## src/rtl/apb_slave_pkg.sv

```systemverilog
// Shared types and constants for the APB register-file responder.
// Optional PSLVERR support is controlled by APB_SLAVE_PSLVERR_EN in the top.
package apb_slave_pkg;

  // Transfer sequencing states of the wait-state generator.
  typedef enum logic [1:0] {
    IDLE = 2'd0,
    WAIT = 2'd1,
    RESP = 2'd2
  } apb_slv_state_e;

  // Byte offsets within the 4 KiB window (PADDR[11:0]).
  localparam logic [11:0] OFS_CTRL   = 12'h000;
  localparam logic [11:0] OFS_DATA   = 12'h004;
  localparam logic [11:0] OFS_STATUS = 12'h008;
  localparam logic [11:0] OFS_WCNT   = 12'h00C;

  // Decoded register selector; REG_NONE covers unmapped and unaligned offsets.
  typedef enum logic [2:0] {
    REG_CTRL   = 3'd0,
    REG_DATA   = 3'd1,
    REG_STATUS = 3'd2,
    REG_WCNT   = 3'd3,
    REG_NONE   = 3'd4
  } apb_reg_e;

  // Full 12-bit compare, so any offset with PADDR[1:0]!=0 falls to REG_NONE.
  function automatic apb_reg_e decode_ofs(input logic [11:0] ofs);
    apb_reg_e r;
    case (ofs)
      OFS_CTRL:   r = REG_CTRL;
      OFS_DATA:   r = REG_DATA;
      OFS_STATUS: r = REG_STATUS;
      OFS_WCNT:   r = REG_WCNT;
      default:    r = REG_NONE;
    endcase
    return r;
  endfunction

endpackage

```

## src/rtl/apb_slave_waitgen.sv

```systemverilog
// Transfer FSM and wait-state counter: turns PSEL/PENABLE into a registered
// PREADY pulse and a commit strobe that marks the response cycle.
module apb_slave_waitgen
  import apb_slave_pkg::*;
#(
  parameter int unsigned WAIT_STATES = 1
) (
  input  logic clk_i,
  input  logic rst_ni,
  input  logic psel_i,
  input  logic penable_i,
  output logic ready_o,
  output logic commit_o
);

  localparam logic [3:0] WAIT_INIT = 4'(WAIT_STATES);

  apb_slv_state_e state_q, state_d;
  logic [3:0]     cnt_q, cnt_d;
  logic           ready_q, ready_d;

  // Next-state logic: setup -> wait countdown -> single response cycle.
  always_comb begin
    state_d = state_q;
    cnt_d   = cnt_q;
    case (state_q)
      IDLE: begin
        // PSEL with PENABLE already high means the setup phase was missed.
        if (psel_i && !penable_i) begin
          state_d = WAIT;
          cnt_d   = WAIT_INIT;
        end
      end
      WAIT: begin
        if (!psel_i) begin
          state_d = IDLE;
          cnt_d   = '0;
        end else if (cnt_q == '0) begin
          state_d = RESP;
        end else begin
          cnt_d = cnt_q - 4'd1;
        end
      end
      RESP:    state_d = IDLE;
      default: state_d = IDLE;
    endcase
  end

  // PREADY is a flop loaded on entry to RESP, so it is high for exactly that cycle.
  always_comb begin
    ready_d = (state_d == RESP);
  end

  // State, counter and PREADY registers.
  always_ff @(posedge clk_i or negedge rst_ni) begin
    if (!rst_ni) begin
      state_q <= IDLE;
      cnt_q   <= '0;
      ready_q <= 1'b0;
    end else begin
      state_q <= state_d;
      cnt_q   <= cnt_d;
      ready_q <= ready_d;
    end
  end

  assign ready_o  = ready_q;
  assign commit_o = ready_q;

endmodule

```

## src/rtl/apb_slave_regfile.sv

```systemverilog
// APB responder with a 4-word register file (CTRL, DATA, STATUS, WCNT) and
// configurable wait states. Define APB_SLAVE_PSLVERR_EN to add the PSLVERR
// port and error responses for unmapped/unaligned offsets and STATUS writes.
module apb_slave_regfile
  import apb_slave_pkg::*;
#(
  parameter int unsigned WAIT_STATES = 1,
  parameter logic [31:0] RESET_CTRL  = 32'h0000_0000
) (
  input  logic        PCLK,
  input  logic        PRESET,
  input  logic [31:0] PADDR,
  input  logic        PWRITE,
  input  logic        PENABLE,
  input  logic        PSEL,
  input  logic [31:0] PWDATA,
  output logic [31:0] PRDATA,
  output logic        PREADY,
`ifdef APB_SLAVE_PSLVERR_EN
  output logic        PSLVERR,
`endif
  input  logic [31:0] status_i,
  output logic [31:0] ctrl_o,
  output logic [31:0] data_o,
  output logic        data_wr_o
);

  logic        ready;
  logic        commit;
  apb_reg_e    sel_reg;
  logic        wr_commit;
  logic [31:0] rd_mux;

  logic [31:0] ctrl_q, ctrl_d;
  logic [31:0] data_q, data_d;
  logic [31:0] wcnt_q, wcnt_d;
  logic        data_wr_q, data_wr_d;

  // Only the low 12 address bits are decoded.
  logic unused_paddr_hi;
  assign unused_paddr_hi = ^PADDR[31:12];

  apb_slave_waitgen #(
    .WAIT_STATES (WAIT_STATES)
  ) u_waitgen (
    .clk_i     (PCLK),
    .rst_ni    (PRESET),
    .psel_i    (PSEL),
    .penable_i (PENABLE),
    .ready_o   (ready),
    .commit_o  (commit)
  );

  assign sel_reg   = decode_ofs(PADDR[11:0]);
  assign wr_commit = commit && PSEL && PWRITE;

  // Register-file next state; address and data are taken from the response cycle.
  always_comb begin
    ctrl_d    = ctrl_q;
    data_d    = data_q;
    wcnt_d    = wcnt_q;
    data_wr_d = 1'b0;
    if (wr_commit) begin
      case (sel_reg)
        REG_CTRL: ctrl_d = PWDATA;
        REG_DATA: begin
          data_d    = PWDATA;
          wcnt_d    = wcnt_q + 32'd1;
          data_wr_d = 1'b1;
        end
        REG_WCNT: wcnt_d = '0;
        default:  ;
      endcase
    end
  end

  // Register-file state; a reset mid-transfer drops any write not yet committed.
  always_ff @(posedge PCLK or negedge PRESET) begin
    if (!PRESET) begin
      ctrl_q    <= RESET_CTRL;
      data_q    <= '0;
      wcnt_q    <= '0;
      data_wr_q <= 1'b0;
    end else begin
      ctrl_q    <= ctrl_d;
      data_q    <= data_d;
      wcnt_q    <= wcnt_d;
      data_wr_q <= data_wr_d;
    end
  end

  // Read mux; STATUS is the live input as seen during the response cycle.
  always_comb begin
    case (sel_reg)
      REG_CTRL:   rd_mux = ctrl_q;
      REG_DATA:   rd_mux = data_q;
      REG_STATUS: rd_mux = status_i;
      REG_WCNT:   rd_mux = wcnt_q;
      default:    rd_mux = '0;
    endcase
  end

  // Read data is driven only in the response cycle of a read.
  always_comb begin
    PRDATA = (ready && !PWRITE) ? rd_mux : '0;
  end

`ifdef APB_SLAVE_PSLVERR_EN
  // Error response for unmapped/unaligned offsets and STATUS writes.
  always_comb begin
    PSLVERR = ready && ((sel_reg == REG_NONE) ||
                        ((sel_reg == REG_STATUS) && PWRITE));
  end
`endif

  assign PREADY    = ready;
  assign ctrl_o    = ctrl_q;
  assign data_o    = data_q;
  assign data_wr_o = data_wr_q;

endmodule

```

## config.mk

```make
export PLATFORM = asap7
export DESIGN_NAME = apb_slave_regfile
export DESIGN_NICKNAME = d
export VERILOG_FILES = /design/src/rtl/apb_slave_pkg.sv /design/src/rtl/apb_slave_waitgen.sv /design/src/rtl/apb_slave_regfile.sv
export SDC_FILE = /design/constraint.sdc
export NUM_CORES = 1
export LEC_CHECK = 0
export BUFFER_PORTS_ARGS = -buffer_cell BUFx2_ASAP7_75t_R
export CAP_MARGIN = 40
export CORE_ASPECT_RATIO = 0.8
export CORE_MARGIN = 0.75
export CORE_UTILIZATION = 50
export CORNER = TC
export CTS_CLUSTER_SIZE = 28
export DETAILED_ROUTE_END_ITERATION = 10
export PLACE_DENSITY = 0.77
export SYNTH_ARGS = -nofsm -noshare
export SYNTH_HDL_FRONTEND = slang
export SYNTH_SLANG_ARGS = --single-unit
```

## constraint.sdc

```tcl
# times in ps, capacitances in fF
create_clock -name PCLK -period 381 [get_ports PCLK]
set_clock_uncertainty 15 [all_clocks]
set_input_delay 38.1 -clock PCLK [delete_from_list [all_inputs] [get_ports PCLK]]
set_output_delay 38.1 -clock PCLK [all_outputs]
set_load 0.5 [all_outputs]
```

Yosys cells after proc, flatten, opt, wreduce, memory -nomap -nowiden
Index checks and enable logic that the tools add are counted.

Logic and storage cells: 49. Output and inout bits: 98. Flip-flop bits (word level): 104.

Eq/ne operators: 10. Reductions and logical operators: 16. Add/subtract/negate cells: 2. Muxes and demuxes: 14.

Operators by type and width (number): $pmux W32 S4 (1); $pmux W32 S2 (1); $add A32 B1 Y32 const B (1); $mux W32 (1); $eq A12 B4 Y1 const B (2); $eq A12 B3 Y1 const B (1); $logic_not A12 Y1 (1); $mux W4 (3); $pmux W3 S4 (1); $pmux W4 S2 (1); $eq A3 B2 Y1 const B (2); $mux W2 (3); $reduce_and A2 Y1 (3); $logic_and A1 B1 Y1 (4); $logic_not A4 Y1 (1); $pmux W2 S2 (1); $reduce_bool A2 Y1 (2); $sub A4 B1 Y4 const B (1); $eq A3 B1 Y1 const B (1); $logic_not A3 Y1 (1); $ne A3 B3 Y1 const B (1); $reduce_and A3 Y1 (1); $eq A2 B1 Y1 const B (1); $eq A2 B2 Y1 const B (1); other kinds (4) (6).

Longest topological paths before layout
Gate-level depths: netlist (run 1).

Depth in word-level cells: 5. Gate-level depth with buffers: 8.

Modules after synthesis
A second synthesis (run 1) with hierarchy kept.

Cell total of the unflattened synthesis: 640. Area total of the unflattened synthesis: 89.025 µm².

By module, submodules not included: apb_slave_regfile (area an instance 84.054 µm², cells each 604, sequential area each 36.771 µm², instances 1); apb_slave_waitgen (area an instance 4.972 µm², cells each 36, sequential area each 2.274 µm², instances 1).

Worst setup path before layout (run 1)
No wires, ideal clock.

Path type: register to register. From: register wcnt_q[0]. To: register wcnt_q[17]. Stages on the path, launching flop included: 8. Path slack: 53.8 ps. Buffers on the path: 2. Period minus slack after synthesis: 327.2 ps. Required time: 357.7 ps. Arrival: 303.9 ps. Library setup time: 8.3 ps. Cell sequence: DFFASRHQNx1 > OR4x1 > BUFx2 > OR4x1 > OR4x1 > BUFx2 > OA21x2 > OA21x2.

Cells in the longest elaborated chain, start to end: 2.

Ends and longest elaborated chain: start, declared (line apb_slave_regfile.sv:36) `logic [31:0] wcnt_q, wcnt_d;`; start signal, assigned (line apb_slave_regfile.sv:87) `wcnt_q <= wcnt_d;`; $add A32 B1 Y32 (line apb_slave_regfile.sv:68) `wcnt_d = wcnt_q + 32'd1;`; $pmux W32 S2 (line apb_slave_regfile.sv:64) `case (sel_reg)`.

Every way passes these cells. A chain may end at the register's enable or synchronous reset.

Final worst setup path (run 1)
From: register u_waitgen.ready_q, in the netlist u_waitgen.commit_o. To: register data_q[18], in the netlist data_o[18].

Cells in the longest elaborated chain, start to end: 3.

Ends and longest elaborated chain: start, declared (line apb_slave_waitgen.sv:20) `logic ready_q, ready_d;`; start signal, assigned (line apb_slave_waitgen.sv:63) `ready_q <= ready_d;`; $logic_and A1 B1 Y1 (2 in series) (line apb_slave_regfile.sv:55) `assign wr_commit = commit && PSEL && PWRITE;`; $reduce_and A2 Y1 (no line); end signal, assigned (line apb_slave_regfile.sv:86) `data_q <= data_d;`; end, declared (line apb_slave_regfile.sv:35) `logic [31:0] data_q, data_d;`.

Every way passes these cells.

==> out/results.txt, run 1 <==
Post-DRT Antenna Nets - 0
Slowest cell on crit path - DFFASRHQNx1
Reg2Reg Depth - 5
Initial Util - 50.7%
internal power - 0.352 mW
# fillers - 1036
wire per inst - 1.90 um
relative max-transition margin - 37.8%
Clock Latency Late Sink - 68 ps
drt total wl - 2.20 mm
clk sinks - 103
Setup WS post-layout - 13.1 ps
HP Class - input port to asynchronous set/reset pin
synth warn - 1
fmax - 2.72 GHz
# diodes - 0
critical path data required time - 417 ps
Clk pwr share - 33.4%
# setup viols final - 0
Syn Area/Cell - 0.131 sq um
worst r2r src - u_waitgen.commit_o
Comb pwr share - 14.2%
Root Buffer - BUFx4
Buffers on Ports - 178
crit path max fanout - 64
grt ovf - 0
CP endpoint kind - flip-flop
Hold Vio Cnt, Final - 0
Avg Vias per Cell - 6.87
cts bufs inserted - 9
reg2reg setup slack - 13 ps
Top delay family on crit path - simple AND/OR/NAND/NOR gates
Buf+Inv Stages, Crit Path - 1
Critical Setup Path Class - flip-flop to flip-flop
measured slew at the worst slew-check pin - 199 ps
area occupied by multi-input gates - 47.5 sq um
Arr. time, crit path - 404 ps
All-Layer GR Usage - 11.6%
switching portion of total power - 30.5%
status - finished clean
Max rail drop VDD - 0.00223 V
setup TNS - 0 ps
sequential element share of the synthesized area - 41.3%
I/O Pins - 199
Final Cycle Share - 96.6%
total of max-cap violations - 0
CTS H-tree depth - 3
chip width - 16.9 um
Cell variety after synth - 28
DR pass1 iterations - 4
Flop pwr share - 52.3%
largest net degree at the start of global routing - 65
row cnt - 45
full die area - 233 sq um
RSZ-0062 raised after global routing - false
Final Slew Violations - 0
Worst path depth - 5
area of the core - 186 sq um
r2r endpoint - data_o[18]
#FFs+latches synth - 103
nets@finish - 1164
Synth Instances - 722
Layout area overhead - 27.2%
Clock Tree Buf Depth - 2
drt drc - 0
final design utilization - 64.5%
min Tclk post-route - 368 ps
crit-path cells - OR3x1 -> OR4x1 -> BUFx10 -> NAND2x1 -> OA21x2
vias in the first global route - 7393
DR iter-0 viols - 271
crit path capture - data_o[18]
hold_ws - 2.93 ps
placed cell count - 1072
FF+latch area - 39.0 sq um
via count - 7948
first-pass GRT wire length - 3.49 mm
share of layout cells above drive strength 1 - 44.6%
DP Worst Slack - 29.3 ps
Psw - 0.154 mW
Mapped Area - 94.5 sq um
gp weighted congestion - 0.567
LEAKAGE - 116 nW
PwrDens - 4210 mW/mm^2
crit path launch type - flip-flop
Die Y - 13.8 um
clock-pin slew on the worst setup and hold paths - 30 ps
CTS tree - done
final cell count without fillers - 1157
crit path from - u_waitgen.commit_o
Detail Placement HPWL - 1.58 mm
Worst path max stage delay - 80 ps
final cells by class:
class | instances | share of cell area [%]
Tie cell | 103 | 3.75
Timing Repair Buffer | 272 | 17.1
Inverter | 95 | 3.48
Multi-Input combinational cell | 479 | 39.5
Clock buffer | 11 | 0.970
Sequential cell | 103 | 32.5
Clock inverter | 4 | 0.473
Tap cell | 90 | 2.18
per-stage QoR:
| step | cell area (sq um) | total power [mW] |
|---|---|---|
| 2_1_floorplan | 99.0 | 0.308 |
| 3_3_place_gp | 113 | 0.333 |
| 3_5_place_dp | 113 | 0.334 |
| 4_1_cts | 120 | 0.507 |
| 5_1_grt | 120 | 0.521 |
| 6_report | 120 | 0.507 |
repair_timing:
action | 4_1_cts | 5_1_grt
endpoints found under the hold margin | 100 | 0
gates resized for setup | 0 | 1
endpoints found under the setup margin | 0 | 12
setup buffers | 0 | 0
hold buffers | 70 | 0
cell usage in the layout, fill, tap and decap left out:
master        netlist  layout
BUFx3               6      19
INVx2               0       2
AND5x1              2       2
OA21x2            106     106
TIEHIx1             1     103
INVx4               0       2
BUFx2              32     248
XOR2x2              4       4
NAND2x1           101     101
BUFx6f              6       5
OAI21x1             6       6
OR4x2               1       1
AO211x2             1       1
XNOR2x2             5       5
OA211x2            39      39
AO21x1             47      47
BUFx10              0       1
BUFx4               0       9
INVx1              95      93
AO21x2              1       1
AOI21x1             4       4
AND2x2             16      16
OR2x2              11      11
CKINVDCx5p33        0       1
NOR3x1              9       9
BUFx8               0       1
INVx3               0       1
OR5x1               9       9
AND4x1              6       6
AO31x2              3       3
OR3x1              26      26
DFFASRHQNx1       103     103
NOR2x1             46      46
OR4x1              20      20
AND3x1             16      16
routing by layer:
layer  wire length [um]  up-vias  GRT usage, %
M4                  274       98          3.93
M3                 1050      606          22.6
M6                    0        0             0
M7                    0        -             0
M5                   58        0          2.25
M2                  814     4249          27.9
M1                    -     2995             -
cell usage after synthesis:
cell type | count | share of area [%]
NOR2x1 | 46 | 4.3
OAI21x1 | 6 | 0.74
XNOR2x2 | 5 | 0.85
OR4x2 | 1 | 0.12
BUFx2 | 32 | 2.5
XOR2x2 | 4 | 0.68
OA211x2 | 39 | 4.8
OR3x1 | 26 | 2.4
DFFASRHQNx1 | 103 | 41
OR5x1 | 9 | 1.1
BUFx3 | 6 | 0.56
OA21x2 | 106 | 11
INVx1 | 95 | 4.4
AO21x2 | 1 | 0.11
TIEHIx1 | 1 | 0.046
NOR3x1 | 9 | 1.5
AND3x1 | 16 | 1.5
AO211x2 | 1 | 0.25
AND4x1 | 6 | 0.65
AND2x2 | 16 | 1.5
NAND2x1 | 101 | 9.4
BUFx6f | 6 | 0.93
OR2x2 | 11 | 1.0
OR4x1 | 20 | 2.2
AO31x2 | 3 | 0.74
AOI21x1 | 4 | 0.49
AND5x1 | 2 | 0.25
AO21x1 | 47 | 4.4
how the worst min path moves through the flow:
stage,depth (start not counted),to,slack [ps],from
final,4,u_waitgen.cnt_q[3],3,PRESET
after global routing,4,data_o[29],3,PWDATA[29]
after CTS,4,u_waitgen.state_q[0],5,PENABLE
after detailed placement,1,u_waitgen.cnt_q[0],41,PRESET
after global placement,1,u_waitgen.cnt_q[3],41,u_waitgen.cnt_q[3]
after floorplan,0,ctrl_o[0],2,PRESET
power by group through the flow:
stage | Combinational [mW] | Clock [mW] | Sequential [mW]
after floorplan | 0.0344 | 0 | 0.273
after global placement | 0.0592 | 0 | 0.274
after detailed placement | 0.0598 | 0 | 0.274
after CTS | 0.0719 | 0.170 | 0.265
after global routing | 0.0766 | 0.179 | 0.265
final | 0.0722 | 0.169 | 0.265
worst min-delay path, cell delays in order:
cell and delay [ps]:
BUFx2 13, BUFx2 16, BUFx3 19, BUFx6f 33
state kept, by name (all words and copies together) (netlist names):
register,count
u_waitgen.state_q,1
data_o,32
data_wr_o,1
wcnt_q,32
u_waitgen.cnt_q,4
u_waitgen.commit_o,1
ctrl_o,32
logic make-up (layout without fill, tap and decap cells):
group / count (synthesis) / in the layout / share of synthesized area (%)
xor gates and xnor gates: 9 / 9 / 1.53
buffers and inverters: 139 / 382 / 8.35
and+or+nand+nor: 263 / 263 / 25.8
AOI/OAI and AO/OA: 207 / 207 / 22.9
DFF: 103 / 103 / 41.3
other: 1 / 103 / 0.0463
(Power assumes the default switching activity.)
==> run 2, diff against run 1 <==
--- a/config.mk
+++ b/config.mk
@@ -13,7 +13,9 @@
 export CORNER = TC
 export CTS_CLUSTER_SIZE = 28
 export DETAILED_ROUTE_END_ITERATION = 10
+export MAX_ROUTING_LAYER = M5
 export PLACE_DENSITY = 0.77
+export SLEW_MARGIN = 20
 export SYNTH_ARGS = -nofsm -noshare
 export SYNTH_HDL_FRONTEND = slang
 export SYNTH_SLANG_ARGS = --single-unit
==> out/results.txt, run 2 (synthesis gave the netlist of run 1 again) <==
grt ovf - 0
switching portion of total power - 31.3%
r2r endpoint - data_o[18]
vias in the first global route - 7197
Arr. time, crit path - 316 ps
first-pass GRT wire length - 3.42 mm
HP Class - input port to flip-flop
DR iter-0 viols - 187
Buf+Inv Stages, Crit Path - 3
I/O Pins - 199
Slowest cell on crit path - DFFASRHQNx1
Detail Placement HPWL - 1.55 mm
drt total wl - 2.17 mm
FF+latch area - 39.0 sq um
cts bufs inserted - 9
Reg2Reg Depth - 5
relative max-transition margin - 43.9%
Critical Setup Path Class - flip-flop to primary output
setup TNS - 0 ps
Post-DRT Antenna Nets - 0
clk sinks - 103
reg2reg setup slack - 29 ps
nets@finish - 1164
area occupied by multi-input gates - 47.5 sq um
crit path from - u_waitgen.commit_o
Comb pwr share - 14.5%
crit path capture - PRDATA[3]
CP endpoint kind - primary output
wire per inst - 1.87 um
Psw - 0.159 mW
status - finished clean
Clk pwr share - 33.2%
Clock Latency Late Sink - 67 ps
Max rail drop VDD - 0.00176 V
Clock Tree Buf Depth - 2
full die area - 233 sq um
clock-pin slew on the worst setup and hold paths - 32 ps
row cnt - 45
LEAKAGE - 117 nW
gp weighted congestion - 0.626
worst r2r src - u_waitgen.commit_o
most frequent cells in the layout - BUFx2 (248), OA21x2 (106), DFFASRHQNx1 (103), TIEHIx1 (103), NAND2x1 (101)
Layout area overhead - 27.6%
total of max-cap violations - 0
chip width - 16.9 um
Worst path depth - 5
fmax - 2.71 GHz
final cell count without fillers - 1157
Hold Vio Cnt, Final - 0
crit path max fanout - 22
Initial Util - 50.7%
# fillers - 1053
Worst path max stage delay - 78 ps
Flop pwr share - 52.3%
measured slew at the worst slew-check pin - 180 ps
# diodes - 0
hold path cells - 4
via count - 7930
Final Slew Violations - 0
Buffers on Ports - 178
placed cell count - 1071
drt drc - 0
area of the core - 186 sq um
crit path launch type - flip-flop
Finished Cell Area - 121 sq um
Top delay family on crit path - buffers and inverters
postcts setup bufs - 0
total power - 0.507 mW
CTS tree - done
Avg Vias per Cell - 6.85
DR pass1 iterations - 4
internal power - 0.348 mW
# setup viols final - 0
Placed Area - 113 sq um
share of layout cells above drive strength 1 - 44.5%
crit-path cells - INVx1 -> AND3x1 -> BUFx3 -> OA21x2 -> BUFx2
min Tclk post-route - 369 ps
RSZ-0062 raised after global routing - false
Root Buffer - BUFx4
largest net degree at the start of global routing - 104
commonest non-fill, non-tap cell in the layout - BUFx2
Die Y - 13.8 um
CTS H-tree depth - 3
critical path data required time - 328 ps
Final Cycle Share - 96.9%
PwrDens - 4200 mW/mm^2
All-Layer GR Usage - 14.7%
run 2: cell type report:
type,count,area share (%)
clock buffers,10,0.822
clock inverters,5,0.617
inverters,95,3.46
multi-input cells,479,39.4
flip-flops and latches,103,32.4
well taps,90,2.18
tie cells,103,3.74
repair buffers,272,17.4
run 2: routing by layer:
metal	vias to the layer above	global-route usage (%)	routed length, um
M6	0	-	0
M2	4240	27.8	815
M4	100	3.61	270
M3	595	21.1	1010
M7	-	-	0
M5	0	2.97	73
M1	2995	-	-
run 2: worst min-delay path, cell delays in order:
cell    delay (ps)
BUFx2           15
BUFx2           17
BUFx2           18
OA21x2          23
run 2: how the worst min path moves through the flow:
stage / start / to
2_1_floorplan: PRESET / ctrl_o[0]
3_3_place_gp: u_waitgen.cnt_q[3] / u_waitgen.cnt_q[3]
3_5_place_dp: u_waitgen.cnt_q[3] / u_waitgen.cnt_q[3]
4_1_cts: PENABLE / u_waitgen.state_q[0]
5_1_grt: PWDATA[4] / data_o[4]
6_report: PWDATA[14] / ctrl_o[14]
run 2: timing repair:
action / CTS / global route
hold buffers: 69 / 1
hold endpoints to repair: 169 / 22
gates resized for setup: 0 / 0
run 2: stage by stage:
stage,util (%),hold WS [ps],setup WS [ps]
global route,64.7,1.94,0.346
detailed placement,60.8,42.4,29.9
floorplan,-,1.94,53.8
finish,64.7,6.69,11.8
CTS,64.5,4.35,13.1
global placement,60.8,41.1,30.6
run 2: power by group through the flow:
stage               Combinational [mW]  Sequential (mW)  Clock (mW)
floorplan                       0.0344            0.273           0
global placement                0.0591            0.274           0
detailed placement              0.0595            0.274           0
CTS                             0.0711            0.265       0.169
global route                    0.0777            0.265       0.179
finish                          0.0734            0.265       0.168
==> run 3, diff against run 2 <==
--- a/config.mk
+++ b/config.mk
@@ -14,8 +14,10 @@
 export CTS_CLUSTER_SIZE = 28
 export DETAILED_ROUTE_END_ITERATION = 10
 export MAX_ROUTING_LAYER = M5
-export PLACE_DENSITY = 0.77
+export PLACE_DENSITY = 0.78
 export SLEW_MARGIN = 20
 export SYNTH_ARGS = -nofsm -noshare
 export SYNTH_HDL_FRONTEND = slang
+export SYNTH_HIERARCHICAL = 1
+export SYNTH_MINIMUM_KEEP_SIZE = 0
 export SYNTH_SLANG_ARGS = --single-unit
==> out/results.txt, run 3 <==
Psw - 0.137 mW
crit path max fanout - 12
final cell count without fillers - 1077
CTS tree - done
Die Y - 13.4 um
# diodes - 0
grt ovf - 0
Final Cycle Share - 93.5%
area of the core - 173 sq um
largest cells by area after synthesis - DFFASRHQNx1 (44%), OA21x2 (7.5%), AO21x1 (6.7%)
Mapped Area - 89.0 sq um
measured slew at the worst slew-check pin - 165 ps
top cells by count, synth - DFFASRHQNx1 (103), INVx1 (73), AO21x1 (68)
top cell type's share of synthesized area - 43.9%
min Tclk post-route - 356 ps
sequential element share of the synthesized area - 43.9%
Buffers on Ports - 178
fmax - 2.81 GHz
Max rail drop VDD - 0.00281 V
setup TNS - 0 ps
largest family of logic cells by synthesized area - simple AND/OR/NAND/NOR gates
Critical Setup Path Class - flip-flop to flip-flop
LEAKAGE - 115 nW
Post-DRT Antenna Nets - 0
relative max-transition margin - 48.3%
cts bufs inserted - 9
commonest non-fill, non-tap cell in the layout - BUFx2
main flop type after synthesis - DFFASRHQNx1
Flop pwr share - 53.9%
hold_ws - 4.40 ps
r2r endpoint - wcnt_q[20]
# fillers - 929
via count - 7077
Avg Vias per Cell - 6.57
internal power - 0.370 mW
nets@finish - 1088
# setup viols final - 0
Syn Area/Cell - 0.139 sq um
Final Slew Violations - 0
chip width - 16.4 um
Root Buffer - BUFx4
Synth Instances - 640
Finished Cell Area - 114 sq um
Initial Util - 51.4%
drt drc - 0
Placed Area - 107 sq um
critical path data required time - 416 ps
cell taking the most area after synthesis - DFFASRHQNx1
Hold Vio Cnt, Final - 0
total of max-cap violations - 0
vias in the first global route - 6785
#FFs+latches synth - 103
status - finished clean
HP Class - input port to asynchronous set/reset pin
DR pass1 iterations - 4
DR iter-0 viols - 168
drt total wl - 1.93 mm
CTS H-tree depth - 3
simple-gate share of the synthesized area - 22.8%
reg2reg setup slack - 25 ps
RSZ-0062 raised after global routing - false
placed cell count - 987
Post-synth ARST share - 100%
Comb pwr share - 12.0%
Detail Placement HPWL - 1.43 mm
first-pass GRT wire length - 3.15 mm
Arr. time, crit path - 391 ps
clock-pin slew on the worst setup and hold paths - 30 ps
Cell variety after synth - 32
count leader, synth - DFFASRHQNx1
wire per inst - 1.79 um
share of layout cells above drive strength 1 - 41.8%
PwrDens - 4430 mW/mm^2
All-Layer GR Usage - 14.2%
postcts setup bufs - 0
largest net degree at the start of global routing - 64
most frequent cells in the layout - BUFx2 (254), DFFASRHQNx1 (103), TIEHIx1 (103)
Clock Latency Late Sink - 67 ps
Reg2Reg Depth - 6
Clk pwr share - 34.1%
Clock Tree Buf Depth - 2
I/O Pins - 199
worst r2r src - u_waitgen/commit_o
Adder-Cell Fraction of Synth Area - 0%
clk sinks - 103
Layout area overhead - 28.5%
row cnt - 43
synth warn - 33
switching portion of total power - 26.9%
CP endpoint kind - flip-flop
gp weighted congestion - 0.608
XOR/XNOR Fraction of Synth Area - 3.06%
full die area - 221 sq um
crit path launch type - flip-flop
Compound-Gate Fraction of Synth Area - 21.7%
## run 3: changes by cell type in the layout (fill, tap and decap cells not counted), moves of 13 or more
cell     change
AO21x1      +21
XOR2x2      +13
NOR2x1      +20
OA21x2      -41
INVx1       -21
OA211x2     -35
NAND2x1     -61
OAI22x1     +32
## run 3: stage by stage
stage | setup WS [ps] | total power [mW] | util [%]
after floorplan | 38.4 | 0.307 | -
after global placement | 30.9 | 0.329 | 62.0
after detailed placement | 28.8 | 0.330 | 62.0
after CTS | 29.7 | 0.509 | 66.1
after global routing | 15.5 | 0.523 | 66.1
final | 24.9 | 0.507 | 66.1
## run 3: routing by layer
metal	track usage [%]	wire length, um	vias to the layer above
M7	-	0	-
M6	-	0	0
M5	2.91	69	0
M4	4.16	280	97
M3	20.1	853	524
M2	26.9	728	3702
M1	-	-	2754
## run 3: cell type report
type | count | area [sq um] | share of cell area, %
Clock inverter | 2 | 0.160 | 0.140
Sequential cell | 103 | 39.0 | 34.1
Inverter | 74 | 3.28 | 2.87
Timing Repair Buffer | 277 | 21.0 | 18.4
Multi-Input combinational cell | 419 | 42.4 | 37.1
Clock buffer | 13 | 1.47 | 1.29
Tie cell | 103 | 4.51 | 3.94
Tap cell | 86 | 2.51 | 2.19
## run 3: power by group through the flow
| stage | Clock, mW | Sequential, mW | Combinational [mW] |
|---|---|---|---|
| after global routing | 0.185 | 0.273 | 0.0649 |
| final | 0.173 | 0.273 | 0.0609 |
| after detailed placement | 0 | 0.282 | 0.0473 |
| after floorplan | 0 | 0.280 | 0.0269 |
| after global placement | 0 | 0.282 | 0.0470 |
| after CTS | 0.176 | 0.273 | 0.0603 |
## run 3: how the worst max path moves through the flow
stage                                  start          to
after global placement              PADDR[9]  wcnt_q[20]
after global routing      u_waitgen/commit_o  wcnt_q[20]
after detailed placement           PADDR[10]  wcnt_q[20]
after floorplan           u_waitgen/commit_o  wcnt_q[23]
final                     u_waitgen/commit_o  wcnt_q[20]
after CTS                 u_waitgen/commit_o  wcnt_q[20]
## run 3: cells by family after synthesis
logic type / after synthesis
buffers and inverters: 116
AO/OA/AOI/OAI: 183
AND/OR/NAND/NOR: 219
flip-flops: 103
other: 2
XOR/XNOR: 17
## run 3: worst max-delay path, cell delays in order (launching register included)
cell         delay [ps]
DFFASRHQNx1          76
INVx4                16
NAND3x1              19
OR5x1                82
OR4x1                66
XOR2x2               42
AND2x2               19
## run 3: what timing repair did
item                                   4_1_cts  5_1_grt
endpoints found under the hold margin      102        0
hold buffers                                75        0
gates resized for setup                      0        0
